**config.mk**
```make
export PLATFORM = asap7
export DESIGN_NAME = lcd_bus_arbiter
export DESIGN_NICKNAME = d
export VERILOG_FILES = /design/src/rtl/lcd_bus_arbiter.sv
export SDC_FILE = /design/constraint.sdc
export NUM_CORES = 1
export LEC_CHECK = 0
export BUFFER_PORTS_ARGS = -buffer_cell BUFx2_ASAP7_75t_R
export CAP_MARGIN = 20
export CORE_MARGIN = 1
export CORE_UTILIZATION = 55
export CORNER = BC
export DETAILED_ROUTE_END_ITERATION = 7
export GPL_TIMING_DRIVEN = 0
export PLACE_DENSITY = 0.8
export SKIP_CTS_REPAIR_TIMING = 1
export SYNTH_ARGS = -nofsm -noshare
export SYNTH_HDL_FRONTEND = slang
export SYNTH_SLANG_ARGS = --single-unit
```
**constraint.sdc**
```tcl
# times in ps, capacitances in fF
create_clock -name clk -period 220 [get_ports clk]
set_input_delay 22 -clock clk [delete_from_list [all_inputs] [get_ports clk]]
set_output_delay 22 -clock clk [all_outputs]
set_load 0.5 [all_outputs]
```
**src/rtl/lcd_bus_arbiter.sv**
```systemverilog
// Two-requester round-robin arbiter driving a 4-bit HD44780 bus, one byte as two enable-strobed nibbles.
// Build option: define LCD_ARB_FIXED_PRIORITY_EN to make requester 0 always win a tie.
module lcd_bus_arbiter #(
  parameter int SHORT_WAIT = 0,
  parameter int LONG_WAIT  = 2,
  parameter int WAIT_W     = 8
) (
  input  logic       clk,
  input  logic       reset,
  input  logic       req0_valid,
  input  logic       req0_rs,
  input  logic [7:0] req0_data,
  output logic       req0_ready,
  input  logic       req1_valid,
  input  logic       req1_rs,
  input  logic [7:0] req1_data,
  output logic       req1_ready,
  output logic       lcd_en,
  output logic       lcd_rs,
  output logic [3:0] lcd_data,
  output logic       busy,
  output logic       grant_id
);

  typedef enum logic [2:0] {
    ST_IDLE,
    ST_HI_ON,
    ST_HI_OFF,
    ST_LO_ON,
    ST_LO_OFF,
    ST_WAIT
  } state_t;

  localparam logic [WAIT_W-1:0] SHORT_W = WAIT_W'(SHORT_WAIT);
  localparam logic [WAIT_W-1:0] LONG_W  = WAIT_W'(LONG_WAIT);

  state_t            state_q, state_d;
  logic              rs_q, rs_d;
  logic [7:0]        data_q, data_d;
  logic [WAIT_W-1:0] wait_q, wait_d;
  logic              grant_q, grant_d;
  logic              lcd_en_q, lcd_en_d;
  logic              lcd_rs_q, lcd_rs_d;
  logic [3:0]        lcd_data_q, lcd_data_d;
`ifndef LCD_ARB_FIXED_PRIORITY_EN
  logic              last_q, last_d;
`endif

  logic              win1;
  logic              accept;
  logic              win_rs;
  logic [7:0]        win_data;
  logic              long_cmd;
  logic [WAIT_W-1:0] load_val;

`ifdef LCD_ARB_FIXED_PRIORITY_EN
  assign win1 = req1_valid & ~req0_valid;
`else
  // On a tie the requester that did not win last time goes next.
  assign win1 = req1_valid & (~req0_valid | ~last_q);
`endif

  assign accept     = ~reset & (state_q == ST_IDLE) & (req0_valid | req1_valid);
  assign req0_ready = accept & ~win1;
  assign req1_ready = accept & win1;
  assign win_rs     = win1 ? req1_rs : req0_rs;
  assign win_data   = win1 ? req1_data : req0_data;

  // Clear display (0x01) and return home (0x02/0x03) need the long settle time.
  assign long_cmd = ~rs_q & (data_q[7:2] == 6'd0) & (data_q[1:0] != 2'd0);
  assign load_val = long_cmd ? LONG_W : SHORT_W;

  always_comb begin
    state_d    = state_q;
    rs_d       = rs_q;
    data_d     = data_q;
    wait_d     = wait_q;
    grant_d    = grant_q;
    lcd_en_d   = 1'b0;
    lcd_rs_d   = lcd_rs_q;
    lcd_data_d = lcd_data_q;
`ifndef LCD_ARB_FIXED_PRIORITY_EN
    last_d     = last_q;
`endif
    case (state_q)
      ST_IDLE: begin
        if (accept) begin
          rs_d       = win_rs;
          data_d     = win_data;
          grant_d    = win1;
`ifndef LCD_ARB_FIXED_PRIORITY_EN
          last_d     = win1;
`endif
          lcd_en_d   = 1'b1;
          lcd_rs_d   = win_rs;
          lcd_data_d = win_data[7:4];
          state_d    = ST_HI_ON;
        end
      end
      ST_HI_ON: begin
        state_d = ST_HI_OFF;
      end
      ST_HI_OFF: begin
        lcd_en_d   = 1'b1;
        lcd_data_d = data_q[3:0];
        state_d    = ST_LO_ON;
      end
      ST_LO_ON: begin
        state_d = ST_LO_OFF;
      end
      ST_LO_OFF: begin
        wait_d  = load_val;
        state_d = (load_val == '0) ? ST_IDLE : ST_WAIT;
      end
      ST_WAIT: begin
        wait_d = wait_q - WAIT_W'(1);
        if (wait_q <= WAIT_W'(1)) begin
          state_d = ST_IDLE;
        end
      end
      default: begin
        state_d = ST_IDLE;
      end
    endcase
  end

  always_ff @(posedge clk) begin
    if (reset) begin
      state_q    <= ST_IDLE;
      wait_q     <= '0;
      grant_q    <= 1'b0;
      lcd_en_q   <= 1'b0;
      lcd_rs_q   <= 1'b0;
      lcd_data_q <= 4'd0;
`ifndef LCD_ARB_FIXED_PRIORITY_EN
      last_q     <= 1'b1;
`endif
    end else begin
      state_q    <= state_d;
      wait_q     <= wait_d;
      grant_q    <= grant_d;
      lcd_en_q   <= lcd_en_d;
      lcd_rs_q   <= lcd_rs_d;
      lcd_data_q <= lcd_data_d;
`ifndef LCD_ARB_FIXED_PRIORITY_EN
      last_q     <= last_d;
`endif
    end
  end

  // Byte holding registers need no reset; they are always loaded before use.
  always_ff @(posedge clk) begin
    rs_q   <= rs_d;
    data_q <= data_d;
  end

  assign lcd_en   = lcd_en_q;
  assign lcd_rs   = lcd_rs_q;
  assign lcd_data = lcd_data_q;
  assign busy     = (state_q != ST_IDLE);
  assign grant_id = grant_q;

endmodule
```
# Yosys cells after proc, flatten, opt, wreduce, memory -nomap -nowiden
# Index checks and enable logic that the tools add are counted.
[word_totals]
output_inout_bits = 10
latch_bits = 0
mem_count = 0
ram_bits = 0
inputBits = 22
rom_bits = 0
register_bits = 28
[classes]
n_reduce_logical = 10
mul = 0
div_mod_pow = 0
shift = 0
order_cmp = 1
addsub = 1
bitwise_logic = 14
eq_ne = 7
muxes = 12
[op_table]
columns = ["operator", "n"]
rows = [
  ["case mux 3 bit (6 select lines)", 1],
  ["case mux 8 bit (2 select lines)", 1],
  ["2-to-1 mux 3 bit", 3],
  ["<= comparator 8 x 1 -> 1 bit, second input constant", 1],
  ["logical NOT 8 bit", 1],
  ["2-to-1 mux 8 bit", 1],
  ["case mux 4 bit (2 select lines)", 1],
  ["subtractor 8 x 1 -> 8 bit, second input constant", 1],
  ["AND 1 bit", 7],
  ["equality test 3 x 2 -> 1 bit, second input constant", 2],
  ["equality test 3 bit, second input constant", 2],
  ["logical NOT 6 bit", 1],
  ["AND reduction 2 bit", 3],
  ["nonzero test 2 bit", 3],
  ["NOT 1 bit", 5],
  ["2-to-1 mux 4 bit", 1],
  ["inequality test 2 bit, second input constant", 2],
  ["equality test 3 x 1 -> 1 bit, second input constant", 1],
  ["logical NOT 3 bit", 1],
  ["nonzero test 3 bit", 1],
  ["2-to-1 mux 1 bit", 2],
  ["2-to-1 mux 2 bit", 1],
  ["bitwise OR 1 bit", 2],
  ["case mux 1 bit (2 select lines)", 1],
]

# Longest topological paths before layout
# Gate-level depths: netlist of the first run.
[depth]
word_depth = 7
depth_mapped = 6
ltp_nobuf = 4

# Worst setup path before layout of the first run
# No wires, ideal clock.
[synth_path]
path_kind = "flip-flop to flip-flop"
from = "register wait_q[0]"
to = "register wait_q[6]"
setup_time_ps = 15.0
setup_slack_ps = 55.6
arrival_time_ps = 149.4
path_buffers = 0
stages_incl_launch_ff = 5
path_cell_list = "DFFHQNx1 AND4x1 AND5x1 XNOR2x2 AND2x2"
[synth_between]
elab_chain_cells = 2
[synth_lines]
columns = ["element", "line_no", "text"]
rows = [
  ["start, declared", "40", "logic [WAIT_W-1:0] wait_q, wait_d;"],
  ["start signal, assigned", "140", "wait_q <= wait_d;"],
  ["subtractor 8 x 1 -> 8 bit", "116", "wait_d = wait_q - WAIT_W'(1);"],
  ["case mux 8 bit (2 select lines)", "85", "case (state_q)"],
]
# No other way between the ends.
# A chain may end at the register's enable or synchronous reset.

# Final worst setup path of the first run
[layout_path]
from = "register state_q[1]"
to = "output req1_ready"
[layout_between]
elab_chain_cells = 4
[layout_lines]
columns = ["element", "line_no", "text"]
rows = [
  ["start, declared", "37", "state_t state_q, state_d;"],
  ["start signal, assigned", "139", "state_q <= state_d;"],
  ["logical NOT 3 bit", "63", "assign accept = ~reset & (state_q == ST_IDLE) & (req0_valid | req1_valid);"],
  ["AND 1 bit (2 in a row)", "63", ""],
  ["AND 1 bit", "65", "assign req1_ready = accept & win1;"],
  ["end, declared", "17", "output logic req1_ready,"],
]
# No other way between the ends.

==> results of run 1 <==
## registers in the layout (all words and copies together) (netlist names)
register  cells
data_q        8
grant_id      1
last_q        1
lcd_data      4
lcd_en        1
lcd_rs        1
rs_q          1
state_q       3
wait_q        8
## layout by cell type, fill, tap and decap left out, drive strengths merged
cell     n
OA21    17
DFFHQN  28
XNOR2    2
AND3     8
AOI21    8
AO211    2
XOR2     1
AND2     5
AOI22    1
OAI21    2
OA211   13
BUF     44
AO21    11
OA221    3
AND4     6
NAND2   13
OR3      2
AO32     1
OR2      3
AND5     2
INV     16
OR4      3
NOR2    11
## through the flow
stage / instances / hold WS [ps]
finish: 248 / 8.39
global route: 248 / 6.91
CTS: 248 / 8.12
detailed placement: 244 / 45.2
global placement: 244 / 44.5
floorplan: 167 / 38.3
## worst max-delay path, stage by stage (launching register included)
cell	delay, ps
DFFHQNx2_ASAP7_75t_R	55
INVx1_ASAP7_75t_R	20
OR4x2_ASAP7_75t_R	41
NOR2x1_ASAP7_75t_R	15
BUFx2_ASAP7_75t_R	16
## layout make-up
type	instances	area (um2)
Fill cell	206	12.9
Multi-Input combinational cell	114	12.2
Sequential cell	28	8.18
Timing Repair Buffer	31	2.26
Tap cell	46	1.34
Buffer	9	0.889
Inverter	16	0.700
Clock buffer	4	0.335
## cell families (layout without fill, tap and decap cells)
family	after synthesis	count (layout)	synth area share [%]
flops	28	28	37.1
buf+inv	25	60	7.22
simple gates	53	53	22.5
xor+xnor	3	3	2.19
compound gates	58	58	30.9
## power groups by stage
stage | clock (mW) | combinational, mW | sequential (mW)
floorplan | 0 | 0.132 | 0.277
global placement | 0 | 0.159 | 0.280
detailed placement | 0 | 0.161 | 0.281
CTS | 0.0896 | 0.162 | 0.273
global route | 0.0929 | 0.169 | 0.276
finish | 0.0878 | 0.161 | 0.274
## layer usage
metal  track usage [%]  vias up
M7                   0        -
M6                   0        0
M5                1.99        0
M4                3.41       12
M3                15.1       79
M2                16.7      847
M1                   -      661
## path summary, 6_finish.rpt
| path | startpoint | end | slack (ps) | cells past startpoint |
|---|---|---|---|---|
| setup / recovery | state_q[1] | req1_ready | 11 | 4 |
| hold / removal | req0_data[3] | data_q[3] | 8 | 3 |
| setup reg to reg | state_q[1] | data_q[5] | 46 | 5 |
| hold reg to reg | data_q[6] | data_q[6] | 46 | 2 |
==> flow_summary.html, run 1 <==
<table>
<tr><th>Metric</th><th>Value</th></tr>
<tr><th colspan="2">Outcome</th></tr>
<tr><td>Outcome</td><td>complete, no violations</td></tr>
<tr><th colspan="2">Timing</th></tr>
<tr><td>Slew Limit Fails</td><td>0</td></tr>
<tr><td>Slew at the pin with the worst max-slew slack</td><td>52.6 ps</td></tr>
<tr><td>Setup TNS</td><td>0 ps</td></tr>
<tr><td>Slew HR</td><td>83.6%</td></tr>
<tr><td>Maximum clock skew at final layout</td><td>3.69 ps</td></tr>
<tr><td>Worst Setup Slack, final</td><td>11.3 ps</td></tr>
<tr><td>Fmax</td><td>4790 MHz</td></tr>
<tr><td>Final critical-path required period</td><td>209 ps</td></tr>
<tr><td>Unrepaired setup endpoints after global routing</td><td>no</td></tr>
<tr><td>Final period utilization</td><td>94.8%</td></tr>
<tr><td>Number of hold-slack violations in the final timing report</td><td>0</td></tr>
<tr><td>Final setup violation count</td><td>0</td></tr>
<tr><th colspan="2">Power</th></tr>
<tr><td>Gate power share</td><td>30.8%</td></tr>
<tr><td>Part of the total power dissipated in sequential elements</td><td>52.4%</td></tr>
<tr><td>Power, Total</td><td>0.522 mW</td></tr>
<tr><td>Switching power summed over all nets</td><td>0.158 mW</td></tr>
<tr><td>Peak supply drop</td><td>6.29 mV</td></tr>
<tr><td>Areal power density over the cells</td><td>20100 nW/um2</td></tr>
<tr><td>Switching Fraction</td><td>30.3%</td></tr>
<tr><td>Cell internal power dissipation</td><td>0.364 mW</td></tr>
<tr><td>Clock group share of total power</td><td>16.8%</td></tr>
<tr><td>Reported leakage power</td><td>16.0 nW</td></tr>
<tr><th colspan="2">Finish</th></tr>
<tr><td>Inserted Diodes</td><td>0</td></tr>
<tr><td>Synth-to-layout area growth</td><td>18.0%</td></tr>
<tr><td>Proportion of layout cells with a drive suffix above 1</td><td>46.0%</td></tr>
<tr><td>Count of nets after finishing</td><td>225</td></tr>
<tr><td>Final core occ</td><td>66.7%</td></tr>
<tr><td>Cell area after layout</td><td>26.0 um2</td></tr>
<tr><th colspan="2">Die</th></tr>
<tr><td>Placement row count</td><td>23</td></tr>
<tr><td>Die area</td><td>69.3 um2</td></tr>
<tr><td>Die X-Extent</td><td>8.32 um</td></tr>
<tr><td>Core outline area</td><td>38.9 um2</td></tr>
<tr><td>I/O pin cnt</td><td>32</td></tr>
<tr><td>Die Y-Extent</td><td>8.32 um</td></tr>
<tr><td>Initial standard-cell utilization of the core</td><td>56.6%</td></tr>
<tr><th colspan="2">Logic synthesis</th></tr>
<tr><td>Cell types with the largest area share after synthesis</td><td>DFFHQNx1_ASAP7_75t_R (37%), OA21x2_ASAP7_75t_R (7.9%), OA211x2_ASAP7_75t_R (6.9%)</td></tr>
<tr><td>Net count of the mapped netlist</td><td>189</td></tr>
<tr><td>Area share of the largest cell type after synthesis</td><td>37.1%</td></tr>
<tr><td>Cell area after synthesis</td><td>22.0 um2</td></tr>
<tr><td>Sequential-to-total area share from yosys stat</td><td>37.1%</td></tr>
<tr><td>Synth cell count leaders</td><td>DFFHQNx1_ASAP7_75t_R (28), OA21x2_ASAP7_75t_R (17), INVx1_ASAP7_75t_R (16)</td></tr>
<tr><td>Most frequent cell after synthesis</td><td>DFFHQNx1_ASAP7_75t_R</td></tr>
<tr><td>Post-synth top flop</td><td>DFFHQNx1_ASAP7_75t_R</td></tr>
<tr><td>Number of different library cells in the post-synthesis netlist</td><td>28</td></tr>
<tr><td>Synth Register Bits</td><td>28</td></tr>
<tr><td>Cell type with the largest total area after synthesis</td><td>DFFHQNx1_ASAP7_75t_R</td></tr>
<tr><td>Synthesis Warnings</td><td>1</td></tr>
<tr><td>Synth Area per Inst</td><td>0.132 um2</td></tr>
<tr><td>Number of instances in the synthesized netlist</td><td>167</td></tr>
<tr><td>Proportion of register bits with asynchronous set or reset after synthesis</td><td>0%</td></tr>
<tr><th colspan="2">Setup path</th></tr>
<tr><td>Startpoint Class</td><td>register</td></tr>
<tr><td>Endpoint arrival time on the critical path</td><td>187 ps</td></tr>
<tr><td>Required time of the critical path</td><td>198 ps</td></tr>
<tr><td>Worst Setup End Kind</td><td>output port</td></tr>
<tr><td>Critical path class</td><td>reg -&gt; out</td></tr>
<tr><td>Worst-path maximum fanout</td><td>7</td></tr>
<tr><th colspan="2">Place</th></tr>
<tr><td>HPWL after detailed placement</td><td>323 um</td></tr>
<tr><td>Routability-driven placement congestion ratio</td><td>0.496</td></tr>
<tr><td>Number of port buffers</td><td>31</td></tr>
<tr><td>Dpl ws</td><td>44.1 ps</td></tr>
<tr><td>Total placed instance area</td><td>25.6 um2</td></tr>
<tr><th colspan="2">Min path</th></tr>
<tr><td>HP Class</td><td>in -&gt; reg</td></tr>
<tr><th colspan="2">Routing</th></tr>
<tr><td>First-pass iteration count of the detailed router</td><td>3</td></tr>
<tr><td>Vias per std cell</td><td>6.45</td></tr>
<tr><td>Detail Route Antenna Nets</td><td>0</td></tr>
<tr><td>DRT M2 WL</td><td>166 um</td></tr>
<tr><td>Overall via count from detail_route</td><td>1599</td></tr>
<tr><td>Number of violations reported at the end of detailed-routing iteration 0</td><td>15</td></tr>
<tr><td>WL M4</td><td>38 um</td></tr>
<tr><td>Remaining routing DRC violations</td><td>0</td></tr>
<tr><td>Wire length reported by the detailed router</td><td>401 um</td></tr>
<tr><td>Top metal layer carrying routed signals</td><td>M5</td></tr>
<tr><td>M3 wire length</td><td>188 um</td></tr>
<tr><td>Mean routed wirelength per cell</td><td>1.62 um</td></tr>
<tr><th colspan="2">GRT</th></tr>
<tr><td>Largest net degree at the start of global routing</td><td>16</td></tr>
<tr><td>Via count of the first global-routing pass</td><td>1585</td></tr>
<tr><td>Global-route wire length before repair</td><td>685 um</td></tr>
<tr><td>Global router's overall resource usage</td><td>7.64%</td></tr>
<tr><td>Aggregate global routing overflow</td><td>0</td></tr>
<tr><th colspan="2">CTS</th></tr>
<tr><td>TritonCTS Sinks</td><td>28</td></tr>
<tr><td>Clock tree from TritonCTS</td><td>built</td></tr>
<tr><td>Clock latency of the later-clocked register in the worst-skew pair</td><td>39 ps</td></tr>
<tr><td>H-tree levels</td><td>1</td></tr>
<tr><td>Root Buffer Master</td><td>BUFx2_ASAP7_75t_R</td></tr>
<tr><td>Clock buffers created by TritonCTS</td><td>3</td></tr>
<tr><td>Clock slew at the register clock pins of the worst setup and hold paths</td><td>35 ps</td></tr>
<tr><td>CTS max path bufs</td><td>2</td></tr>
<tr><th colspan="2">Run</th></tr>
<tr><td>Max-Cap Viols</td><td>0</td></tr>
</table>
Note: power is estimated with default switching activity, not from simulation.
==> run 2: changes to the inputs <==
--- a/config.mk
+++ b/config.mk
@@ -12,6 +12,7 @@
 export CORNER = BC
 export DETAILED_ROUTE_END_ITERATION = 7
 export GPL_TIMING_DRIVEN = 0
+export MAX_ROUTING_LAYER = M5
 export PLACE_DENSITY = 0.8
 export SKIP_CTS_REPAIR_TIMING = 1
 export SYNTH_ARGS = -nofsm -noshare
==> run 2 against run 1 <==
First-iteration DRC count down 20%. Die area unchanged. Non-clock buffer count unchanged. Wire length unchanged. Register-to-register slack about the same. Clock power about the same. Global-route usage up 2.3 points. Critical path type unchanged. Critical endpoint unchanged. Largest cell class unchanged.
==> flow_summary.html, run 2 (synthesis results as in run 1) <==
<table>
<tr><th>Metric</th><th>Value</th></tr>
<tr><th colspan="2">Outcome</th></tr>
<tr><td>Outcome</td><td>complete, no violations (unchanged)</td></tr>
<tr><th colspan="2">Timing</th></tr>
<tr><td>Final period utilization</td><td>94.7% (was 94.8%)</td></tr>
<tr><td>Fmax</td><td>4800 MHz (was 4790 MHz)</td></tr>
<tr><td>Final setup violation count</td><td>0 (unchanged)</td></tr>
<tr><td>Final critical-path required period</td><td>208 ps (was 209 ps)</td></tr>
<tr><td>Setup TNS</td><td>0 ps (unchanged)</td></tr>
<tr><td>Slew at the pin with the worst max-slew slack</td><td>52.2 ps (was 52.6 ps)</td></tr>
<tr><td>Worst Setup Slack, final</td><td>11.6 ps (was 11.3 ps)</td></tr>
<tr><td>Slew Limit Fails</td><td>0 (unchanged)</td></tr>
<tr><td>Number of hold-slack violations in the final timing report</td><td>0 (unchanged)</td></tr>
<tr><td>Slew HR</td><td>83.7% (was 83.6%)</td></tr>
<tr><td>Maximum clock skew at final layout</td><td>3.83 ps (was 3.69 ps)</td></tr>
<tr><td>Unrepaired setup endpoints after global routing</td><td>no (unchanged)</td></tr>
<tr><th colspan="2">Power</th></tr>
<tr><td>Switching power summed over all nets</td><td>0.159 mW (was 0.158 mW)</td></tr>
<tr><td>Switching Fraction</td><td>30.3% (about the same)</td></tr>
<tr><td>Reported leakage power</td><td>16.0 nW (unchanged)</td></tr>
<tr><td>Cell internal power dissipation</td><td>0.364 mW (about the same)</td></tr>
<tr><td>Peak supply drop</td><td>6.31 mV (was 6.29 mV)</td></tr>
<tr><td>Areal power density over the cells</td><td>20100 nW/um2 (about the same)</td></tr>
<tr><td>Clock group share of total power</td><td>16.8% (about the same)</td></tr>
<tr><td>Gate power share</td><td>30.8% (about the same)</td></tr>
<tr><td>Part of the total power dissipated in sequential elements</td><td>52.3% (was 52.4%)</td></tr>
<tr><th colspan="2">Routing</th></tr>
<tr><td>Remaining routing DRC violations</td><td>0 (unchanged)</td></tr>
<tr><td>First-pass iteration count of the detailed router</td><td>3 (unchanged)</td></tr>
<tr><td>Detail Route Antenna Nets</td><td>0 (unchanged)</td></tr>
<tr><td>M3 wire length</td><td>190 um (was 188 um)</td></tr>
<tr><td>Mean routed wirelength per cell</td><td>1.62 um (unchanged)</td></tr>
<tr><td>Vias per std cell</td><td>6.35 (was 6.45)</td></tr>
<tr><td>Wire length reported by the detailed router</td><td>401 um (unchanged)</td></tr>
<tr><td>DRT M2 WL</td><td>177 um (was 166 um)</td></tr>
<tr><td>WL M4</td><td>26 um (was 38 um)</td></tr>
<tr><td>Overall via count from detail_route</td><td>1576 (was 1599)</td></tr>
<tr><td>Number of violations reported at the end of detailed-routing iteration 0</td><td>12 (was 15)</td></tr>
<tr><th colspan="2">GRT</th></tr>
<tr><td>Via count of the first global-routing pass</td><td>1587 (was 1585)</td></tr>
<tr><td>Largest net degree at the start of global routing</td><td>16 (unchanged)</td></tr>
<tr><td>Global-route wire length before repair</td><td>684 um (was 685 um)</td></tr>
<tr><td>Global router's overall resource usage</td><td>9.98% (was 7.64%)</td></tr>
<tr><td>Aggregate global routing overflow</td><td>0 (unchanged)</td></tr>
<tr><th colspan="2">Finish</th></tr>
<tr><td>Area of the multi-input gates</td><td>12.2 um2 (unchanged)</td></tr>
<tr><td>Synth-to-layout area growth</td><td>18.0% (unchanged)</td></tr>
<tr><td>Inserted Diodes</td><td>0 (unchanged)</td></tr>
<tr><td>Count of fill cells added during filler insertion</td><td>206 (unchanged)</td></tr>
<tr><td>Commonest non-fill, non-tap cell in the layout</td><td>BUFx2_ASAP7_75t_R (unchanged)</td></tr>
<tr><td>Proportion of layout cells with a drive suffix above 1</td><td>46.0% (unchanged)</td></tr>
<tr><td>Commonest non-fill, non-tap cells in the layout</td><td>BUFx2_ASAP7_75t_R (39), DFFHQNx1_ASAP7_75t_R (27), OA21x2_ASAP7_75t_R (17) (unchanged)</td></tr>
<tr><td>Count of nets after finishing</td><td>225 (unchanged)</td></tr>
<tr><td>Register cell area after layout</td><td>8.18 um2 (unchanged)</td></tr>
<tr><th colspan="2">CTS</th></tr>
<tr><td>Clock tree from TritonCTS</td><td>built (unchanged)</td></tr>
<tr><td>TritonCTS Sinks</td><td>28 (unchanged)</td></tr>
<tr><td>H-tree levels</td><td>1 (unchanged)</td></tr>
<tr><td>Clock buffers created by TritonCTS</td><td>3 (unchanged)</td></tr>
<tr><td>Clock latency of the later-clocked register in the worst-skew pair</td><td>39 ps (about the same)</td></tr>
<tr><td>Clock slew at the register clock pins of the worst setup and hold paths</td><td>35 ps (about the same)</td></tr>
<tr><td>Root Buffer Master</td><td>BUFx2_ASAP7_75t_R (unchanged)</td></tr>
<tr><td>CTS max path bufs</td><td>2 (unchanged)</td></tr>
<tr><th colspan="2">Die</th></tr>
<tr><td>Placement row count</td><td>23 (unchanged)</td></tr>
<tr><td>Core outline area</td><td>38.9 um2 (unchanged)</td></tr>
<tr><td>I/O pin cnt</td><td>32 (unchanged)</td></tr>
<tr><td>Die Y-Extent</td><td>8.32 um (unchanged)</td></tr>
<tr><td>Die X-Extent</td><td>8.32 um (unchanged)</td></tr>
<tr><td>Die area</td><td>69.3 um2 (unchanged)</td></tr>
<tr><td>Initial standard-cell utilization of the core</td><td>56.6% (unchanged)</td></tr>
<tr><th colspan="2">Setup path</th></tr>
<tr><td>Endpoint arrival time on the critical path</td><td>186 ps (was 187 ps)</td></tr>
<tr><td>Required time of the critical path</td><td>198 ps (about the same)</td></tr>
<tr><td>Startpoint Class</td><td>register (unchanged)</td></tr>
<tr><td>Worst Setup End Kind</td><td>output port (unchanged)</td></tr>
<tr><td>Worst-path cell with the longest stage delay</td><td>DFFHQNx2_ASAP7_75t_R (unchanged)</td></tr>
<tr><td>Cell Chain, Critical Path</td><td>INVx1 -&gt; OR4x2 -&gt; NOR2x1 -&gt; BUFx2 (unchanged)</td></tr>
<tr><td>Worst-path maximum fanout</td><td>7 (unchanged)</td></tr>
<tr><td>Critical path class</td><td>reg -&gt; out (unchanged)</td></tr>
<tr><td>Delay of the slowest cell on the worst path</td><td>55 ps (about the same)</td></tr>
<tr><th colspan="2">Place</th></tr>
<tr><td>HPWL after detailed placement</td><td>323 um (unchanged)</td></tr>
<tr><td>Number of port buffers</td><td>31 (unchanged)</td></tr>
<tr><td>Dpl ws</td><td>44.0 ps (was 44.1 ps)</td></tr>
<tr><td>Routability-driven placement congestion ratio</td><td>0.545 (was 0.496)</td></tr>
<tr><th colspan="2">Run</th></tr>
<tr><td>Max-Cap Viols</td><td>0 (unchanged)</td></tr>
<tr><th colspan="2">Min path</th></tr>
<tr><td>HP Class</td><td>in -&gt; reg (unchanged)</td></tr>
</table>
## run 2: cell counts in the layout (fill, tap and decap cells not counted)
Identical to the previous run, type by type.
## run 2: power by group through the flow
stage | clock (mW) | sequential (mW) | combinational, mW
floorplan | 0 | 0.277 | 0.132
global placement | 0 | 0.280 | 0.159
detailed placement | 0 | 0.281 | 0.161
CTS | 0.0896 | 0.273 | 0.162
global route | 0.0929 | 0.276 | 0.169
finish | 0.0880 | 0.274 | 0.161
## run 2: final timing paths
kind / start / endpoint / slack (ps) / cells after the start
max: state_q[1] / req1_ready / 12 / 4
min: req0_data[3] / data_q[3] / 8 / 3
max reg2reg: state_q[1] / data_q[5] / 46 / 5
min reg2reg: data_q[6] / data_q[6] / 47 / 2
## run 2: cell type report
class | count | share of cell area [%]
plain buffers | 9 | 3.43
multi-input cells | 114 | 47.2
repair buffers | 31 | 8.71
clock buffers | 4 | 1.29
inverters | 16 | 2.70
flip-flops and latches | 28 | 31.5
well taps | 46 | 5.17
## run 2: layer usage
metal,track usage (%),part of all wire [%]
M3,15.0,47
M5,1.92,1.7
M7,-,0
M6,-,0
M4,2.01,6.5
M2,18.1,44
## run 2: per-stage QoR
step                instances  power [mW]  utilization (%)  cell area (um2)  hold slack (ps)
finish                    248       0.523             66.7             26.0             8.24
global route              248       0.538             66.7             26.0             6.93
CTS                       248       0.525             66.7             25.9             8.11
detailed placement        244       0.442             65.8             25.6             45.2
global placement          244       0.439             65.8             25.6             44.5
floorplan                 167       0.409                -             22.0             38.3
## run 2: worst max-delay path, delay by kind of cell (launching register included)
kind	cells	cell delay [ps]
buffers and inverters	2	36
DFF	1	55
and+or+nand+nor	2	56
==> run 3: changes to the inputs <==
--- a/config.mk
+++ b/config.mk
@@ -8,12 +8,11 @@
 export BUFFER_PORTS_ARGS = -buffer_cell BUFx2_ASAP7_75t_R
 export CAP_MARGIN = 20
 export CORE_MARGIN = 1
-export CORE_UTILIZATION = 55
+export CORE_UTILIZATION = 39
 export CORNER = BC
 export DETAILED_ROUTE_END_ITERATION = 7
 export GPL_TIMING_DRIVEN = 0
 export MAX_ROUTING_LAYER = M5
-export PLACE_DENSITY = 0.8
 export SKIP_CTS_REPAIR_TIMING = 1
 export SYNTH_ARGS = -nofsm -noshare
 export SYNTH_HDL_FRONTEND = slang
==> run 3 against run 2 <==
Cell count grew 2.8%. Non-clock buffer count is the same. Largest power group unchanged. Die area grew 31%. Flip-flop and latch count is the same. Hold slack lost 1.3 ps. Global-route usage shrank 2.1 points.
==> flow_summary.html, run 3 (synthesis results as in run 1) <==
<table>
<tr><th>Metric</th><th>Value</th></tr>
<tr><th colspan="2">Routing</th></tr>
<tr><td>M3 wire length</td><td>190 um (unchanged)</td></tr>
<tr><td>Overall via count from detail_route</td><td>1588 (was 1576)</td></tr>
<tr><td>DRT M2 WL</td><td>184 um (was 177 um)</td></tr>
<tr><td>Mean routed wirelength per cell</td><td>1.61 um (was 1.62 um)</td></tr>
<tr><td>Detail Route Antenna Nets</td><td>0 (unchanged)</td></tr>
<tr><td>WL M4</td><td>20 um (was 26 um)</td></tr>
<tr><td>First-pass iteration count of the detailed router</td><td>3 (unchanged)</td></tr>
<tr><td>Remaining routing DRC violations</td><td>0 (unchanged)</td></tr>
<tr><td>Wire length reported by the detailed router</td><td>411 um (was 401 um)</td></tr>
<tr><td>Vias per std cell</td><td>6.23 (was 6.35)</td></tr>
<tr><td>Number of violations reported at the end of detailed-routing iteration 0</td><td>23 (was 12)</td></tr>
<tr><th colspan="2">Setup path</th></tr>
<tr><td>Worst-path cell with the longest stage delay</td><td>DFFHQNx2_ASAP7_75t_R (unchanged)</td></tr>
<tr><td>Critical path class</td><td>reg -&gt; out (unchanged)</td></tr>
<tr><td>Worst setup startpoint</td><td>state_q[1] (unchanged)</td></tr>
<tr><td>Delay of the slowest cell on the worst path</td><td>55 ps (about the same)</td></tr>
<tr><td>Required time of the critical path</td><td>198 ps (about the same)</td></tr>
<tr><td>Number of buffer and inverter instances along the worst setup path</td><td>2 (unchanged)</td></tr>
<tr><td>Worst-path maximum fanout</td><td>7 (unchanged)</td></tr>
<tr><td>Startpoint Class</td><td>register (unchanged)</td></tr>
<tr><td>Cell Chain, Critical Path</td><td>INVx1 -&gt; OR4x2 -&gt; NOR2x1 -&gt; BUFx2 (unchanged)</td></tr>
<tr><td>Worst Setup End Kind</td><td>output port (unchanged)</td></tr>
<tr><td>Endpoint arrival time on the critical path</td><td>185 ps (was 186 ps)</td></tr>
<tr><td>Source of the worst register-to-register timing path</td><td>state_q[1] (unchanged)</td></tr>
<tr><td>Kind of cell adding the most delay to the critical path</td><td>flip-flops (was simple AND/OR/NAND/NOR gates)</td></tr>
<tr><th colspan="2">Die</th></tr>
<tr><td>Die Y-Extent</td><td>9.51 um (was 8.32 um)</td></tr>
<tr><td>Die area</td><td>90.4 um2 (was 69.3 um2)</td></tr>
<tr><td>Die X-Extent</td><td>9.51 um (was 8.32 um)</td></tr>
<tr><td>I/O pin cnt</td><td>32 (unchanged)</td></tr>
<tr><td>Initial standard-cell utilization of the core</td><td>40.5% (was 56.6%)</td></tr>
<tr><td>Placement row count</td><td>27 (was 23)</td></tr>
<tr><td>Core outline area</td><td>54.3 um2 (was 38.9 um2)</td></tr>
<tr><th colspan="2">CTS</th></tr>
<tr><td>Clock tree from TritonCTS</td><td>built (unchanged)</td></tr>
<tr><td>Clock latency of the later-clocked register in the worst-skew pair</td><td>39 ps (about the same)</td></tr>
<tr><td>CTS max path bufs</td><td>2 (unchanged)</td></tr>
<tr><td>H-tree levels</td><td>1 (unchanged)</td></tr>
<tr><td>Clock buffers created by TritonCTS</td><td>3 (unchanged)</td></tr>
<tr><td>Clock slew at the register clock pins of the worst setup and hold paths</td><td>35 ps (about the same)</td></tr>
<tr><td>TritonCTS Sinks</td><td>28 (unchanged)</td></tr>
<tr><td>Root Buffer Master</td><td>BUFx2_ASAP7_75t_R (unchanged)</td></tr>
<tr><th colspan="2">Timing</th></tr>
<tr><td>Final period utilization</td><td>94.1% (was 94.7%)</td></tr>
<tr><td>Setup TNS</td><td>0 ps (unchanged)</td></tr>
<tr><td>Final critical-path required period</td><td>207 ps (was 208 ps)</td></tr>
<tr><td>Slew at the pin with the worst max-slew slack</td><td>53.4 ps (was 52.2 ps)</td></tr>
<tr><td>Maximum clock skew at final layout</td><td>4.64 ps (was 3.83 ps)</td></tr>
<tr><td>Slew Limit Fails</td><td>0 (unchanged)</td></tr>
<tr><td>Fmax</td><td>4830 MHz (was 4800 MHz)</td></tr>
<tr><td>Slew HR</td><td>83.3% (was 83.7%)</td></tr>
<tr><td>Unrepaired setup endpoints after global routing</td><td>no (unchanged)</td></tr>
<tr><td>Final setup violation count</td><td>0 (unchanged)</td></tr>
<tr><td>Smallest hold slack</td><td>6.94 ps (was 8.24 ps)</td></tr>
<tr><td>Number of hold-slack violations in the final timing report</td><td>0 (unchanged)</td></tr>
<tr><th colspan="2">Place</th></tr>
<tr><td>Routability-driven placement congestion ratio</td><td>0.554 (was 0.545)</td></tr>
<tr><td>Number of port buffers</td><td>31 (unchanged)</td></tr>
<tr><td>HPWL after detailed placement</td><td>332 um (was 323 um)</td></tr>
<tr><td>Total placed instance area</td><td>25.8 um2 (was 25.6 um2)</td></tr>
<tr><th colspan="2">GRT</th></tr>
<tr><td>Via count of the first global-routing pass</td><td>1602 (was 1587)</td></tr>
<tr><td>Aggregate global routing overflow</td><td>0 (unchanged)</td></tr>
<tr><td>Global router's overall resource usage</td><td>7.83% (was 9.98%)</td></tr>
<tr><td>Largest net degree at the start of global routing</td><td>15 (was 16)</td></tr>
<tr><td>Global-route wire length before repair</td><td>698 um (was 684 um)</td></tr>
<tr><th colspan="2">Finish</th></tr>
<tr><td>Count of nets after finishing</td><td>225 (unchanged)</td></tr>
<tr><td>Cell area after layout</td><td>26.1 um2 (was 26.0 um2)</td></tr>
<tr><td>Commonest non-fill, non-tap cells in the layout</td><td>BUFx2_ASAP7_75t_R (39), DFFHQNx1_ASAP7_75t_R (27), OA21x2_ASAP7_75t_R (17) (unchanged)</td></tr>
<tr><td>Inserted Diodes</td><td>0 (unchanged)</td></tr>
<tr><td>Synth-to-layout area growth</td><td>18.5% (was 18.0%)</td></tr>
<tr><td>Proportion of layout cells with a drive suffix above 1</td><td>45.8% (was 46.0%)</td></tr>
<tr><td>Final core occ</td><td>48.0% (was 66.7%)</td></tr>
<tr><td>Commonest non-fill, non-tap cell in the layout</td><td>BUFx2_ASAP7_75t_R (unchanged)</td></tr>
<tr><th colspan="2">Run</th></tr>
<tr><td>Max-Cap Viols</td><td>0 (unchanged)</td></tr>
<tr><th colspan="2">Power</th></tr>
<tr><td>Reported leakage power</td><td>15.9 nW (was 16.0 nW)</td></tr>
<tr><td>Areal power density over the cells</td><td>19600 nW/um2 (was 20100 nW/um2)</td></tr>
<tr><td>Peak supply drop</td><td>3.47 mV (was 6.31 mV)</td></tr>
<tr><th colspan="2">Outcome</th></tr>
<tr><td>Outcome</td><td>complete, no violations (unchanged)</td></tr>
<tr><th colspan="2">Min path</th></tr>
<tr><td>Launch point of the worst hold path</td><td>req0_rs (was req0_data[3])</td></tr>
<tr><td>HP Class</td><td>in -&gt; reg (unchanged)</td></tr>
</table>
[run 3: worst min-delay path, delay by kind of cell]
kind,cells,cell delay [ps]
compound gates,2,28
buf+inv,1,11
[run 3: cell type report]
cell class | instances | area [um2]
Buffer | 9 | 0.889
Clock buffer | 3 | 0.219
Fill cell | 296 | 28.3
Inverter | 16 | 0.700
Multi-Input combinational cell | 114 | 12.2
Sequential cell | 28 | 8.18
Tap cell | 54 | 1.57
Timing Repair Buffer | 31 | 2.26
[run 3: power breakdown]
part	leakage, nW	internal, mW	total (mW)	switching [mW]
logic	11.4	0.0885	0.161	0.0727
registers	4.42	0.246	0.273	0.0273
clock network	0.130	0.0189	0.0755	0.0566
total	15.9	0.353	0.510	0.157
[run 3: routing by layer]
metal | vias to the layer above | GRT usage, % | part of all wire (%)
M2 | 841 | 14.1 | 45
M1 | 660 | - | -
M4 | 17 | 1.33 | 4.9
M7 | - | - | 0
M6 | 0 | - | 0
M3 | 70 | 11.8 | 46
M5 | 0 | 1.92 | 3.9
[run 3: through the flow]
stage | std cells | setup slack, ps | power, mW
3_5_place_dp | 252 | 40.7 | 0.443
4_1_cts | 255 | 5.46 | 0.512
2_1_floorplan | 167 | 55.6 | 0.409
3_3_place_gp | 252 | 42.7 | 0.441
5_1_grt | 255 | 5.36 | 0.525
6_report | 255 | 13.0 | 0.510
[run 3: worst paths after layout]
path	end	slack [ps]	cells after the start
hold reg to reg	data_q[4]	46	2
setup / recovery	req1_ready	13	4
setup reg to reg	data_q[1]	46	5
hold / removal	rs_q	7	3
